## src/rtl/inst_fetch_if.sv

```systemverilog
// Instruction-memory port of the fetch stage: valid/ready request channel
// plus an in-order response channel.
interface inst_fetch_if;
    logic        imem_req_valid;
    logic        imem_req_ready;
    logic [63:0] imem_req_addr;
    logic        imem_rsp_valid;
    logic [31:0] imem_rsp_data;
    logic        imem_rsp_err;

    modport master (
        output imem_req_valid,
        output imem_req_addr,
        input  imem_req_ready,
        input  imem_rsp_valid,
        input  imem_rsp_data,
        input  imem_rsp_err
    );

    modport slave (
        input  imem_req_valid,
        input  imem_req_addr,
        output imem_req_ready,
        output imem_rsp_valid,
        output imem_rsp_data,
        output imem_rsp_err
    );
endinterface

```

## src/rtl/inst_fetch.sv

```systemverilog
// RV64 instruction fetch: PC, credit-limited imem reads, response buffer,
// stall/redirect handling and halt-on-fault.
module inst_fetch #(
    parameter logic [63:0] RESET_PC = 64'h0000_0000_8000_0000,
    parameter int unsigned DEPTH    = 2
) (
    input  logic         clk,
    input  logic         rst_n,
    inst_fetch_if.master imem,
    input  logic         stall,
    input  logic         redirect_valid,
    input  logic [63:0]  redirect_pc,
    output logic         inst_valid,
    output logic [31:0]  inst,
    output logic [63:0]  inst_pc,
    output logic         inst_fault
);
    localparam int unsigned PTR_W = $clog2(DEPTH);
    localparam int unsigned CNT_W = $clog2(DEPTH) + 6;
    localparam logic [31:0] NOP   = 32'h0000_0013;

    typedef enum logic {RUN, HALT} state_t;

    typedef struct packed {
        logic [31:0] data;
        logic [63:0] pc;
        logic        fault;
    } entry_t;

    entry_t             fifo [DEPTH];
    logic [PTR_W-1:0]   rd_ptr;
    logic [PTR_W-1:0]   wr_ptr;
    logic [CNT_W-1:0]   occ;
    logic [CNT_W-1:0]   outstanding;
    logic [CNT_W-1:0]   stale;
    logic [63:0]        pc;
    logic [63:0]        rsp_pc;
    state_t             state;

    logic               req_valid;
    logic               req_fire;
    logic               push;
    logic               pop;
    logic [CNT_W-1:0]   credit_used;
    logic [63:0]        redirect_aligned;
    entry_t             head;

    // Counting this cycle's pop as freed space keeps one fetch per cycle at DEPTH=2.
    always_comb begin
        credit_used      = outstanding - stale + occ - CNT_W'(pop);
        req_valid        = rst_n && (state == RUN) && !redirect_valid &&
                           (credit_used < CNT_W'(DEPTH));
        req_fire         = req_valid && imem.imem_req_ready;
        push             = imem.imem_rsp_valid && (stale == '0);
        pop              = inst_valid && !stall;
        redirect_aligned = {redirect_pc[63:2], 2'b00};
    end

    assign imem.imem_req_valid = req_valid;
    assign imem.imem_req_addr  = pc;

    // Head of the buffer is presented directly; NOP when nothing is live.
    always_comb begin
        head       = fifo[rd_ptr];
        inst_valid = (occ != '0);
        inst       = inst_valid ? head.data  : NOP;
        inst_pc    = inst_valid ? head.pc    : 64'd0;
        inst_fault = inst_valid ? head.fault : 1'b0;
    end

    always_ff @(posedge clk or negedge rst_n) begin
        if (!rst_n) begin
            pc          <= RESET_PC;
            rsp_pc      <= RESET_PC;
            rd_ptr      <= '0;
            wr_ptr      <= '0;
            occ         <= '0;
            outstanding <= '0;
            stale       <= '0;
            state       <= RUN;
            for (int i = 0; i < int'(DEPTH); i++) begin
                fifo[i] <= '0;
            end
        end else begin
            outstanding <= outstanding + CNT_W'(req_fire) - CNT_W'(imem.imem_rsp_valid);
            if (redirect_valid) begin
                // Everything still in flight belongs to the old path.
                pc     <= redirect_aligned;
                rsp_pc <= redirect_aligned;
                rd_ptr <= '0;
                wr_ptr <= '0;
                occ    <= '0;
                stale  <= outstanding - CNT_W'(imem.imem_rsp_valid);
                state  <= RUN;
            end else begin
                if (req_fire) begin
                    pc <= pc + 64'd4;
                end
                if (imem.imem_rsp_valid && (stale != '0)) begin
                    stale <= stale - CNT_W'(1);
                end
                if (push) begin
                    fifo[wr_ptr] <= '{data: imem.imem_rsp_data, pc: rsp_pc,
                                      fault: imem.imem_rsp_err};
                    wr_ptr       <= wr_ptr + PTR_W'(1);
                    rsp_pc       <= rsp_pc + 64'd4;
                    if (imem.imem_rsp_err) begin
                        state <= HALT;
                    end
                end
                if (pop) begin
                    rd_ptr <= rd_ptr + PTR_W'(1);
                end
                occ <= occ + CNT_W'(push) - CNT_W'(pop);
            end
        end
    end
endmodule

```

## src/flat_wrapper.sv

```systemverilog
// flat-port wrapper written by rule: the top's interface ports become plain ports
module inst_fetch_flat 
#(
    parameter logic [63:0] RESET_PC = 64'h0000_0000_8000_0000,
    parameter int unsigned DEPTH    = 2
)
  (clk, rst_n, stall, redirect_valid, redirect_pc, inst_valid, inst, inst_pc, inst_fault, imem_imem_req_valid, imem_imem_req_addr, imem_imem_req_ready, imem_imem_rsp_valid, imem_imem_rsp_data, imem_imem_rsp_err);
  inst_fetch_if imem_i ();
  input  logic clk;
  input  logic rst_n;
  input  logic stall;
  input  logic redirect_valid;
  input  logic [63:0] redirect_pc;
  output logic inst_valid;
  output logic [31:0] inst;
  output logic [63:0] inst_pc;
  output logic inst_fault;
  output wire logic [$bits(imem_i.imem_req_valid)-1:0] imem_imem_req_valid;
  output wire logic [$bits(imem_i.imem_req_addr)-1:0] imem_imem_req_addr;
  input wire logic [$bits(imem_i.imem_req_ready)-1:0] imem_imem_req_ready;
  input wire logic [$bits(imem_i.imem_rsp_valid)-1:0] imem_imem_rsp_valid;
  input wire logic [$bits(imem_i.imem_rsp_data)-1:0] imem_imem_rsp_data;
  input wire logic [$bits(imem_i.imem_rsp_err)-1:0] imem_imem_rsp_err;
  assign imem_imem_req_valid = imem_i.imem_req_valid;
  assign imem_imem_req_addr = imem_i.imem_req_addr;
  assign imem_i.imem_req_ready = imem_imem_req_ready;
  assign imem_i.imem_rsp_valid = imem_imem_rsp_valid;
  assign imem_i.imem_rsp_data = imem_imem_rsp_data;
  assign imem_i.imem_rsp_err = imem_imem_rsp_err;
  inst_fetch #(.RESET_PC(RESET_PC), .DEPTH(DEPTH)) u_core (.clk(clk), .rst_n(rst_n), .imem(imem_i), .stall(stall), .redirect_valid(redirect_valid), .redirect_pc(redirect_pc), .inst_valid(inst_valid), .inst(inst), .inst_pc(inst_pc), .inst_fault(inst_fault));
endmodule
```

## config.mk

```make
export PLATFORM = asap7
export DESIGN_NAME = inst_fetch_flat
export DESIGN_NICKNAME = d
export VERILOG_FILES = /design/src/rtl/inst_fetch_if.sv /design/src/rtl/inst_fetch.sv /design/src/flat_wrapper.sv
export SDC_FILE = /design/constraint.sdc
export NUM_CORES = 1
export LEC_CHECK = 0
export BUFFER_PORTS_ARGS = -buffer_cell BUFx4_ASAP7_75t_R
export CAP_MARGIN = 15
export CORE_UTILIZATION = 54
export CORNER = BC
export DETAILED_ROUTE_END_ITERATION = 8
export GPL_TIMING_DRIVEN = 0
export PLACE_DENSITY = 0.78
export SLEW_MARGIN = 25
export SYNTH_ARGS = -nofsm -noshare
export SYNTH_HDL_FRONTEND = slang
export SYNTH_SLANG_ARGS = --single-unit
```

## constraint.sdc

```tcl
# times in ps, capacitances in fF
create_clock -name clk -period 510 [get_ports clk]
set_clock_uncertainty 5 [all_clocks]
set_input_delay 51 -clock clk [delete_from_list [all_inputs] [get_ports clk]]
set_output_delay 51 -clock clk [all_outputs]
set_load 0.5 [all_outputs]
```

==> results.md, run 1 <==
* Relative slew margins at 27.4%
* Drt initial violations at 663
* Reg area at 128 sq um
* Critical Path RT at 454 ps
* Compound-gate portion of the synthesized area at 21.7%
* Worst-Margin Slew at 232 ps
* Vias per cell at 7.97
* Crit Path Class: flop to output port
* Adder-Cell Fraction of Synth Area at 0.828%
* Cell Pwr Density at 13,300 mW/mm^2
* Share of layout cells above drive strength 1 at 33.9%
* Worst-path clk slew at 16 ps
* CP endpoint kind: output port
* Final nets at 2,851
* Comb pwr share at 58.6%
* Worst EP arrival at 462 ps
* Multi-input gate area at 137 sq um
* Vias after detailed routing at 23,300
* Seq cells post-synth at 338
* Final antenna-violating net count at 0
* Commonest cells after routing, fill and taps aside: DFFASRHQNx1 (338), TIEHIx1 (338), BUFx4 (256)
* GRT Util Overall at 14.7%
* Pleak at 189 nW
* Starting Density at 54.8%
* H-tree Lvls at 1
* Largest net degree at the start of global routing at 107
* Fmax achieved at 1930 MHz
* Main combinational cell family by area after synthesis: compound AO/OA/AOI/OAI gates
* RSZ-0062 raised after global routing: yes
* Min cycle time layout at 518 ps
* GP Congestion at 0.598
* DRT M2 WL at 2480 um
* Die W at 25.0 um
* M3 Use GR at 30.4%
* Part of the power in the clock network at 16.4%
* Post-synth cell types at 43
* Peak VDD IR at 7.34 mV
* Wire per inst at 2.65 um
* Number of I/O port buffers at 258
* Die area at 625 sq um
* Post-synthesis sequential area ratio at 44.9%
* FP Rows at 84
* DP Worst Slack at -46.8 ps
* Failing checks: negative setup slack
* Internal power at 2.95 mW
* # setup viols final at 3
* Grt M2 use at 35.7%
* CTS tree: built
* GRT busiest layer: M2
* Ant. Diodes at 0
* Final Cycle Share at 102%
* Final worst-path setup slack at -8.29 ps
* Min-Delay Path Class: primary input to flop
* Detail Placement HPWL at 5850 um
* Simple-gate portion of the synthesized area at 21.5%
* I/O Pins at 266
* Final hold violation count at 0
* Routed M3 length at 3800 um
* CP Launch Type: flop
* Layout area overhead at 21.9%
* First-pass GRT wire length at 11,600 um
* XOR/XNOR share of the synthesized area at 3.82%
* Core footprint at 521 sq um
* Post-Place Cells at 2,794
* Vias in the first global route at 20,400
* Seq pwr share at 25.0%
* DR DRC count at 0
* Root Buffer: BUFx8
* Clock latency on the worst-skew pair at 71 ps
* Crit-path max FO at 6
* Sw Pwr at 1.66 mW
* Max Slew Vio Count at 0
* M4 routed WL at 1260 um
* Avg Inst Size Synth at 0.141 sq um
* Post-route insts no fill at 2,919
* GR Layer Usage M4 at 3.45%
* Yosys synthesis warning count at 1
* Core Util, Final at 66.9%
* Num CTS Buffers at 18
* Setup TNS at -17.3 ps
* Status: finished with violations
* Synthesized instance count at 2,025
* Switching Share at 36.1%
* Post-route cell area at 348 sq um
* Die H at 25.0 um
* Max cap viols at 0
* Clock sinks at 338
* DR pass1 iterations at 7
* Detailed Route WL at 7730 um
* Post-Place Cell Area at 333 sq um
* Fillers at 2,660
* CTS Buffer Depth at 3
* Mapped cell area at 285 sq um
* Grt ovf at 0
==> what timing repair did <==
| item | in CTS | in global routing |
|---|---|---|
| hold endpoints to repair | 153 | 0 |
| gates resized for setup | 21 | 2 |
| gates cloned | 0 | 0 |
| setup endpoints to repair | 68 | 64 |
| hold buffers | 71 | 0 |
| pin swaps | 14 | 12 |
| setup buffers | 14 | 10 |
==> cell families after synthesis <==
| family | after synthesis |
|---|---|
| compound gates | 566 |
| xor+xnor | 68 |
| fa+ha+maj | 13 |
| buf+inv | 365 |
| flops | 338 |
| other cells | 2 |
| simple gates | 673 |
==> layer usage <==
metal	part of all wire (%)	up-vias
M7	0	-
M6	0	0
M5	2.5	2
M4	16	209
M3	49	2278
M2	32	12700
M1	-	8030
==> critical path, cell delays in order, from the launching register on <==
cell and delay [ps]:
DFFASRHQNx1 40, BUFx3 19, AND3x4 22, AO21x2 21
FAx1 31, INVx1 14, FAx1 34, OR2x2 22
INVx2 9, FAx1 24, OA211x2 31, OR2x2 19
OA222x2 26, OR3x2 29, NAND2x1 12, AND3x1 22
BUFx4f 13
==> through the flow <==
| stage | total power [mW] | hold WS [ps] |
|---|---|---|
| floorplan | 2.94 | 20.2 |
| global placement | 3.71 | 34.4 |
| detailed placement | 3.74 | 34.9 |
| CTS | 4.58 | 2.75 |
| global route | 4.75 | 1.42 |
| finish | 4.62 | 3.97 |
==> synthesized netlist by cell type <==
master / count / area share [%]
DFFASRHQNx1: 338 / 45
INVx1: 212 / 3.2
AO21x1: 198 / 6.1
NAND2x1: 198 / 6.1
BUFx2: 149 / 3.8
AND3x1: 116 / 3.6
OA211x2: 99 / 4.0
OA21x2: 89 / 3.2
NOR2x1: 84 / 2.6
AOI21x1: 78 / 3.2
AND2x2: 67 / 2.1
OR3x1: 56 / 1.7
OR4x1: 55 / 2.0
XNOR2x2: 45 / 2.5
OR2x2: 31 / 0.95
OR5x1: 31 / 1.3
AO32x1: 28 / 1.1
XOR2x2: 23 / 1.3
AND4x1: 18 / 0.64
OAI21x1: 16 / 0.65
AO22x1: 15 / 0.69
AO221x1: 14 / 0.72
AO31x2: 11 / 0.90
FAx1: 9 / 0.64
AOI211x1: 8 / 0.49
AND5x1: 5 / 0.20
OR3x2: 5 / 0.18
OR3x4: 5 / 0.23
MAJx2: 4 / 0.18
AO222x2: 2 / 0.12
BUFx3: 2 / 0.061
BUFx6f: 2 / 0.10
OA31x2: 2 / 0.15
AO211x2: 1 / 0.082
AO21x2: 1 / 0.036
AOI221x1: 1 / 0.072
AOI22x1: 1 / 0.051
NAND3x1: 1 / 0.056
OA222x2: 1 / 0.061
OA33x2: 1 / 0.051
OR4x2: 1 / 0.041
TIEHIx1: 1 / 0.015
TIELOx1: 1 / 0.015
==> final timing paths <==
check	startpoint	to	slack (ps)	depth (start not counted)
setup / recovery	u_core.occ[1]$_DFF_PN0_	imem_imem_req_valid	-8	16
hold / removal	redirect_pc[26]	u_core.imem.imem_req_addr[26]$_DFFE_PN0P_	4	3
setup reg to reg	u_core.occ[1]$_DFF_PN0_	u_core.outstanding[6]$_DFF_PN0_	-7	22
hold reg to reg	u_core.fifo[50]$_DFFE_PN0P_	u_core.fifo[50]$_DFFE_PN0P_	35	1
max in group asynchronous	rst_n	u_core.imem.imem_req_addr[31]$_DFFE_PN1P_	296	5
min in group asynchronous	rst_n	u_core.fifo[193]$_DFFE_PN0P_	14	3
==> power groups by stage <==
stage	logic [mW]	registers, mW	clock network (mW)
2_1_floorplan	1.79	1.15	0
3_3_place_gp	2.53	1.18	0
3_5_place_dp	2.56	1.17	0
4_1_cts	2.67	1.15	0.757
5_1_grt	2.81	1.16	0.783
6_report	2.71	1.15	0.758
==> flip-flops by register name, summed over array words and instances, names as in the netlist <==
name,flops
u_core.imem.imem_req_addr,62
u_core.state,1
u_core.occ,7
u_core.fifo,190
u_core.rd_ptr,1
u_core.rsp_pc,62
u_core.outstanding,7
u_core.stale,7
u_core.wr_ptr,1
==> cell type report <==
cell class,count,area share [%]
multi-input cells,1320,39.3
flip-flops and latches,338,36.8
repair buffers,356,10.0
tie cells,342,4.30
plain buffers,151,3.32
inverters,212,2.67
clock buffers,27,2.07
well taps,168,1.41
clock inverters,5,0.121
Power figures use the tool's default switching activity.
==> run 2, diff against run 1 <==
--- a/config.mk
+++ b/config.mk
@@ -7,11 +7,11 @@
 export LEC_CHECK = 0
 export BUFFER_PORTS_ARGS = -buffer_cell BUFx4_ASAP7_75t_R
 export CAP_MARGIN = 15
-export CORE_UTILIZATION = 54
+export CORE_UTILIZATION = 59
 export CORNER = BC
 export DETAILED_ROUTE_END_ITERATION = 8
 export GPL_TIMING_DRIVEN = 0
-export PLACE_DENSITY = 0.78
+export PLACE_DENSITY = 0.81
 export SLEW_MARGIN = 25
 export SYNTH_ARGS = -nofsm -noshare
 export SYNTH_HDL_FRONTEND = slang
==> constraint.sdc (replaced) <==
# times in ps, capacitances in fF
create_clock -name clk -period 480 [get_ports clk]
set_clock_uncertainty 5 [all_clocks]
set_input_delay 48 -clock clk [delete_from_list [all_inputs] [get_ports clk]]
set_output_delay 48 -clock clk [all_outputs]
set_load 0.5 [all_outputs]
==> results.md, run 2 (same netlist as run 1, synthesis figures left out) <==
* Final Cycle Share at 105%
* Min-Delay Path Class: primary input to flop
* Detail Placement HPWL at 5780 um (-1.3%)
* Post-Place Cells at 2,788 (-0.21%)
* Detailed Route WL at 7640 um (-1.1%)
* Ant. Diodes at 0 (unchanged)
* Share of layout cells above drive strength 1 at 34.4% (+0.50 points)
* CP Cell Sequence: AND3x4 -> AO21x2 -> FAx1 -> INVx1 -> FAx1 -> INVx1 -> FAx1 -> BUFx6f -> OA211x2 -> OR2x2 -> OA222x2 -> OR3x2 -> NAND2x1 -> AND3x1 -> BUFx4f
* CP Launch Type: flop
* Cell Pwr Density at 14,200 mW/mm^2 (+7.4%)
* Hold_sp: imem_imem_rsp_data[28]
* Most used cell, CP: FAx1
* Final hold violation count at 0 (unchanged)
* Min cycle time layout at 502 ps
* Core footprint at 479 sq um (-7.9%)
* Largest net degree at the start of global routing at 99 (-7.5%)
* Vias in the first global route at 20,400 (+0.044%)
* Status: finished with violations
* Max cap viols at 0 (unchanged)
* Failing checks: negative setup slack
* Die area at 576 sq um (-7.8%)
* Final hold slack at 3.98 ps (+0.00671 ps)
* Fillers at 2,354 (-12%)
* DP Worst Slack at -74.9 ps (-28.1 ps)
* Die H at 24.0 um (-4.0%)
* Worst-Margin Slew at 235 ps (+2.45 ps)
* Post-route insts no fill at 2,928 (+0.31%)
* Final Power at 5.00 mW (+8.4%)
* GP Congestion at 0.599 (+0.17%)
* Max Slew Vio Count at 0 (unchanged)
* Critical Path Start: u_core.occ[2]$_DFF_PN0_
* Final antenna-violating net count at 0 (unchanged)
* Fmax achieved at 1990 MHz
* First-pass GRT wire length at 11,500 um (-1.0%)
* Layout area overhead at 23.1%
* CP Buf/Inv Count at 4 (unchanged)
* DR pass1 iterations at 6 (-1)
* RSZ-0062 raised after global routing: yes
* Final nets at 2,866 (+0.53%)
* Number of I/O port buffers at 258 (unchanged)
* Num CTS Buffers at 19 (+1)
* Largest Register: u_core.fifo
* Drt initial violations at 757 (+14%)
* Clock sinks at 338 (unchanged)
* Worst EP arrival at 449 ps (-13 ps)
* CTS tree: built
* Vias per cell at 7.90 (-0.83%)
* Die W at 24.0 um (-4.0%)
* Multi-input gate area at 137 sq um (+0.20%)
* DR DRC count at 0 (unchanged)
* CTS Buffer Depth at 3 (unchanged)
* Crit-path max FO at 5 (-1)
* CP top delay family: simple AND/OR/NAND/NOR gates
* # setup viols final at 25 (+22)
* Clock latency on the worst-skew pair at 68 ps (-3 ps)
* H-tree Lvls at 1 (unchanged)
* Grt ovf at 0 (unchanged)
* I/O Pins at 266 (unchanged)
* Root Buffer: BUFx8
* Vias after detailed routing at 23,100 (-0.52%)
* Core Util, Final at 73.3% (+6.4 points)
* FP Rows at 81 (-3.6%)
* CP max stage cell: DFFASRHQNx1
* Critical Path RT at 427 ps (-27 ps)
* CP endpoint kind: output port
* GRT Util Overall at 15.5% (+0.80 points)
* Peak VDD IR at 13.2 mV (+80%)
* Wire per inst at 2.61 um (-1.4%)
* Worst-path clk slew at 17 ps (about the same)
* Pleak at 194 nW (+2.7%)
* Starting Density at 59.5% (+4.7 points)
* Commonest cells after routing, fill and taps aside: DFFASRHQNx1 (338), TIEHIx1 (338), BUFx4 (256)
* Reg area at 128 sq um (unchanged)
* Final worst-path setup slack at -22.5 ps (-14.2 ps)
* Relative slew margins at 26.6% (-0.77 points)
* Max reg flops at 190 (unchanged)
* RR Startpoint: u_core.occ[2]$_DFF_PN0_
* Slowest cell delay on critical path at 49 ps (+9 ps)
* Crit Path Class: flop to output port
## run 2: cell count changes in the layout (fill, tap and decap cells not counted), sizes merged
cell	change
BUF	+13
CKINVDC	+1
INV	+1
## run 2: worst paths after layout
kind                                                                  end  slack (ps)  cells after the start
worst max-delay path                                  imem_imem_req_valid         -22                     15
worst min-delay path                         u_core.fifo[190]$_DFFE_PN0P_           4                      3
worst max register to register            u_core.outstanding[6]$_DFF_PN0_         -20                     20
worst min register to register                u_core.fifo[63]$_DFFE_PN0P_          35                      1
max in group asynchronous       u_core.imem.imem_req_addr[31]$_DFFE_PN1P_         288                      5
min in group asynchronous                      u_core.fifo[0]$_DFFE_PN0P_          20                      3
## run 2: final cells by class
cell class | instances | area share, %
Multi-Input combinational cell | 1320 | 39.0
Sequential cell | 338 | 36.5
Timing Repair Buffer | 371 | 10.4
Tie cell | 342 | 4.26
Buffer | 150 | 3.62
Inverter | 212 | 2.64
Clock buffer | 26 | 1.97
Tap cell | 162 | 1.34
Clock inverter | 7 | 0.257
## run 2: what timing repair did
item	CTS	global route
setup buffers	27	4
gates cloned	5	0
hold buffers	72	2
endpoints found under the hold margin	185	2
setup endpoints to repair	70	70
pin swaps	25	15
gates resized for setup	44	4
## run 2: tightest hold or removal path, stage by stage
cell,delay [ps]
BUFx2,11
BUFx4,18
AO21x1,15
## run 2: metrics by stage
stage                     instance area (sq um)  TNS [ps]
after global placement                      332     -3119
after detailed placement                    333     -2569
after floorplan                             301      -104
final                                       351      -115
after global routing                        351      -992
after CTS                                   351      -496
## run 2: where the power goes
group	switching, mW	internal (mW)
Combinational	1.28	1.70
Sequential	0.141	1.08
Clock	0.388	0.415
## run 2: layer usage
layer  global-route usage, %  routed length (um)  up-vias
M7                         0                   0        -
M6                         0                   1        0
M5                      2.97                 216        2
M4                      4.14                1270      193
M3                      32.2                3790     2301
M2                      36.5                2350    12600
M1                         -                   -     8059
==> run 3, diff against run 2 <==
--- a/config.mk
+++ b/config.mk
@@ -7,11 +7,11 @@
 export LEC_CHECK = 0
 export BUFFER_PORTS_ARGS = -buffer_cell BUFx4_ASAP7_75t_R
 export CAP_MARGIN = 15
-export CORE_UTILIZATION = 59
+export CORE_UTILIZATION = 64
 export CORNER = BC
 export DETAILED_ROUTE_END_ITERATION = 8
 export GPL_TIMING_DRIVEN = 0
-export PLACE_DENSITY = 0.81
+export PLACE_DENSITY = 0.87
 export SLEW_MARGIN = 25
 export SYNTH_ARGS = -nofsm -noshare
 export SYNTH_HDL_FRONTEND = slang
==> constraint.sdc (replaced) <==
# times in ps, capacitances in fF
create_clock -name clk -period 590 [get_ports clk]
set_clock_uncertainty 5 [all_clocks]
set_input_delay 59 -clock clk [delete_from_list [all_inputs] [get_ports clk]]
set_output_delay 59 -clock clk [all_outputs]
set_load 0.5 [all_outputs]
==> results.md, run 3 (same netlist as run 1, synthesis figures left out) <==
* DP Worst Slack at 19.2 ps (+94.1 ps)
* Crit-path max FO at 10 (+5)
* Peak VDD IR at 8.49 mV (-36%)
* Num CTS Buffers at 39 (+20)
* Wire per inst at 2.59 um (-0.91%)
* # setup viols final at 0 (-100%)
* Commonest cells after routing, fill and taps aside: DFFASRHQNx1 (338), TIEHIx1 (338), BUFx4 (262)
* Vias in the first global route at 20,600 (+0.53%)
* Ant. Diodes at 0 (unchanged)
* FP Rows at 77 (-4.9%)
* Slowest cell delay on critical path at 46 ps (-3 ps)
* I/O Pins at 266 (unchanged)
* CTS tree: built
* Clock latency on the worst-skew pair at 75 ps (+7 ps)
* Pleak at 187 nW (-3.7%)
* CP endpoint kind: output port
* Cell Pwr Density at 11,400 mW/mm^2 (-20%)
* Clock sinks at 338 (unchanged)
* Fmax achieved at 1750 MHz
* Detailed Route WL at 7550 um (-1.2%)
* CP top delay family: simple AND/OR/NAND/NOR gates
* Layout area overhead at 21.7%
* Final Cycle Share at 96.6%
* Vias per cell at 7.97 (+0.83%)
* Grt ovf at 0 (unchanged)
* Crit Path Class: flop to output port
* M3 Use GR at 34.0% (+1.8 points)
* Final nets at 2,855 (-0.38%)
* Vias after detailed routing at 23,300 (+0.56%)
* DR pass1 iterations at 5 (-1)
* CP Launch Type: flop
* Worst-path clk slew at 12 ps (-5 ps)
* Critical Path RT at 526 ps (+99 ps)
* Largest net degree at the start of global routing at 103 (+4.0%)
* CP Cell Sequence: BUFx6f -> AND3x2 -> AO21x1 -> BUFx2 -> FAx1 -> INVx1 -> FAx1 -> OR2x2 -> INVx1 -> FAx1 -> OA211x2 -> OR2x2 -> OA222x2 -> OR3x2 -> NAND2x1 -> AND3x1 -> BUFx4
* GRT Util Overall at 16.7% (+1.2 points)
* Final hold violation count at 0 (unchanged)
* Max Slew Vio Count at 0 (unchanged)
* Die W at 23.1 um (-3.7%)
* Relative slew margins at 12.6% (-14 points)
* Number of I/O port buffers at 258 (unchanged)
* Status: completed
* Max reg flops at 190 (unchanged)
* DR DRC count at 0 (unchanged)
* First-pass GRT wire length at 11,300 um (-1.1%)
* Root Buffer: BUFx4
* Final antenna-violating net count at 0 (unchanged)
* Worst-Margin Slew at 280 ps (+45.0 ps)
* Max cap viols at 0 (unchanged)
* Detail Placement HPWL at 5700 um (-1.4%)
* GP Congestion at 0.603 (+0.70%)
* Fillers at 2,028 (-14%)
* CP Buf/Inv Count at 5 (+1)
* Core footprint at 438 sq um (-8.7%)
* Largest Register: u_core.fifo
* Worst EP arrival at 506 ps (+57 ps)
* H-tree Lvls at 2 (+1)
* Final Power at 3.96 mW (-21%)
* GR Layer Usage M4 at 4.89% (+0.75 points)
* Starting Density at 65.2% (+5.7 points)
* Min cycle time layout at 570 ps
* Drt initial violations at 678 (-10%)
* Die H at 23.1 um (-3.7%)
* Reg area at 128 sq um (unchanged)
* Grt M2 use at 39.5% (+2.9 points)
* Min-Delay Path Class: primary input to flop
* Most used cell, CP: FAx1
* CP max stage cell: DFFASRHQNx1
* Final worst-path setup slack at 20.0 ps (+42.5 ps)
* Die area at 534 sq um (-7.2%)
* GRT busiest layer: M2
* CTS Buffer Depth at 3 (unchanged)
* Share of layout cells above drive strength 1 at 34.1% (-0.25 points)
* Multi-input gate area at 137 sq um (-0.33%)
==> run 3: cell types whose count changed in the layout (fill, tap and decap cells not counted), sizes merged <==
cell,previous run,this run
INV,218,214
CKINVDC,1,0
BUF,547,552
==> run 3: final timing paths <==
kind / depth (start not counted) / endpoint / startpoint / slack, ps
min in group asynchronous: 3 / u_core.imem.imem_req_addr[26]$_DFFE_PN0P_ / rst_n / 10
max: 17 / imem_imem_req_valid / u_core.occ[2]$_DFF_PN0_ / 20
min reg2reg: 1 / u_core.fifo[48]$_DFFE_PN0P_ / u_core.fifo[48]$_DFFE_PN0P_ / 35
max in group asynchronous: 5 / u_core.fifo[188]$_DFFE_PN0P_ / rst_n / 411
min: 4 / u_core.imem.imem_req_addr[32]$_DFFE_PN0P_ / redirect_pc[32] / 7
max reg2reg: 22 / u_core.outstanding[6]$_DFF_PN0_ / u_core.occ[2]$_DFF_PN0_ / 40
==> run 3: cell type report <==
class | count | share of cell area, %
Multi-Input combinational cell | 1320 | 39.3
Clock buffer | 62 | 2.65
Buffer | 153 | 3.28
Inverter | 212 | 2.67
Tap cell | 154 | 1.29
Sequential cell | 338 | 36.9
Timing Repair Buffer | 337 | 9.57
Clock inverter | 2 | 0.0420
Tie cell | 342 | 4.30
==> run 3: repair_timing <==
action | CTS | global route
hold buffers | 67 | 4
endpoints found under the setup margin | 1 | 1
endpoints found under the hold margin | 136 | 4
pin swaps | 1 | 3
resized for setup | 1 | 3
setup buffers | 1 | 3
==> run 3: per-stage QoR <==
step           area, sq um  setup TNS [ps]  util (%)  hold WS (ps)  cells
5_1_grt                347           -1.09      79.4          2.15   2920
3_3_place_gp           331           -13.0      75.6          34.5   2777
4_1_cts                347               0      79.1         0.393   2912
2_1_floorplan          300               0         -          28.2   2365
6_report               347               0      79.4          7.19   2920
3_5_place_dp           332               0      75.9          34.8   2780
==> run 3: per-layer routing <==
metal	wire, um	share of wire [%]
M2	2170	29
M3	3720	49
M4	1430	19
M5	226	3.0
M6	5	0.066
M7	0	0
==> run 3: power by group <==
part,switching (mW),internal [mW],total [mW]
sequential,0.119,0.885,1.00
combinational,0.986,1.27,2.26
clock,0.304,0.388,0.692
==> run 3: worst register-to-register path, stage by stage, from the launching register on <==
cell	delay (ps)
DFFASRHQNx1	46
BUFx6f	19
AND3x2	29
AO21x1	15
BUFx2	22
FAx1	33
INVx1	13
FAx1	34
OR2x2	22
INVx1	12
FAx1	28
OA211x2	30
OR2x2	20
OA222x2	26
OAI21x1	20
AOI21x1	15
AND4x1	15
BUFx2	18
FAx1	30
AND4x1	32
AND3x1	19
AO21x1	13
XNOR2x2	21
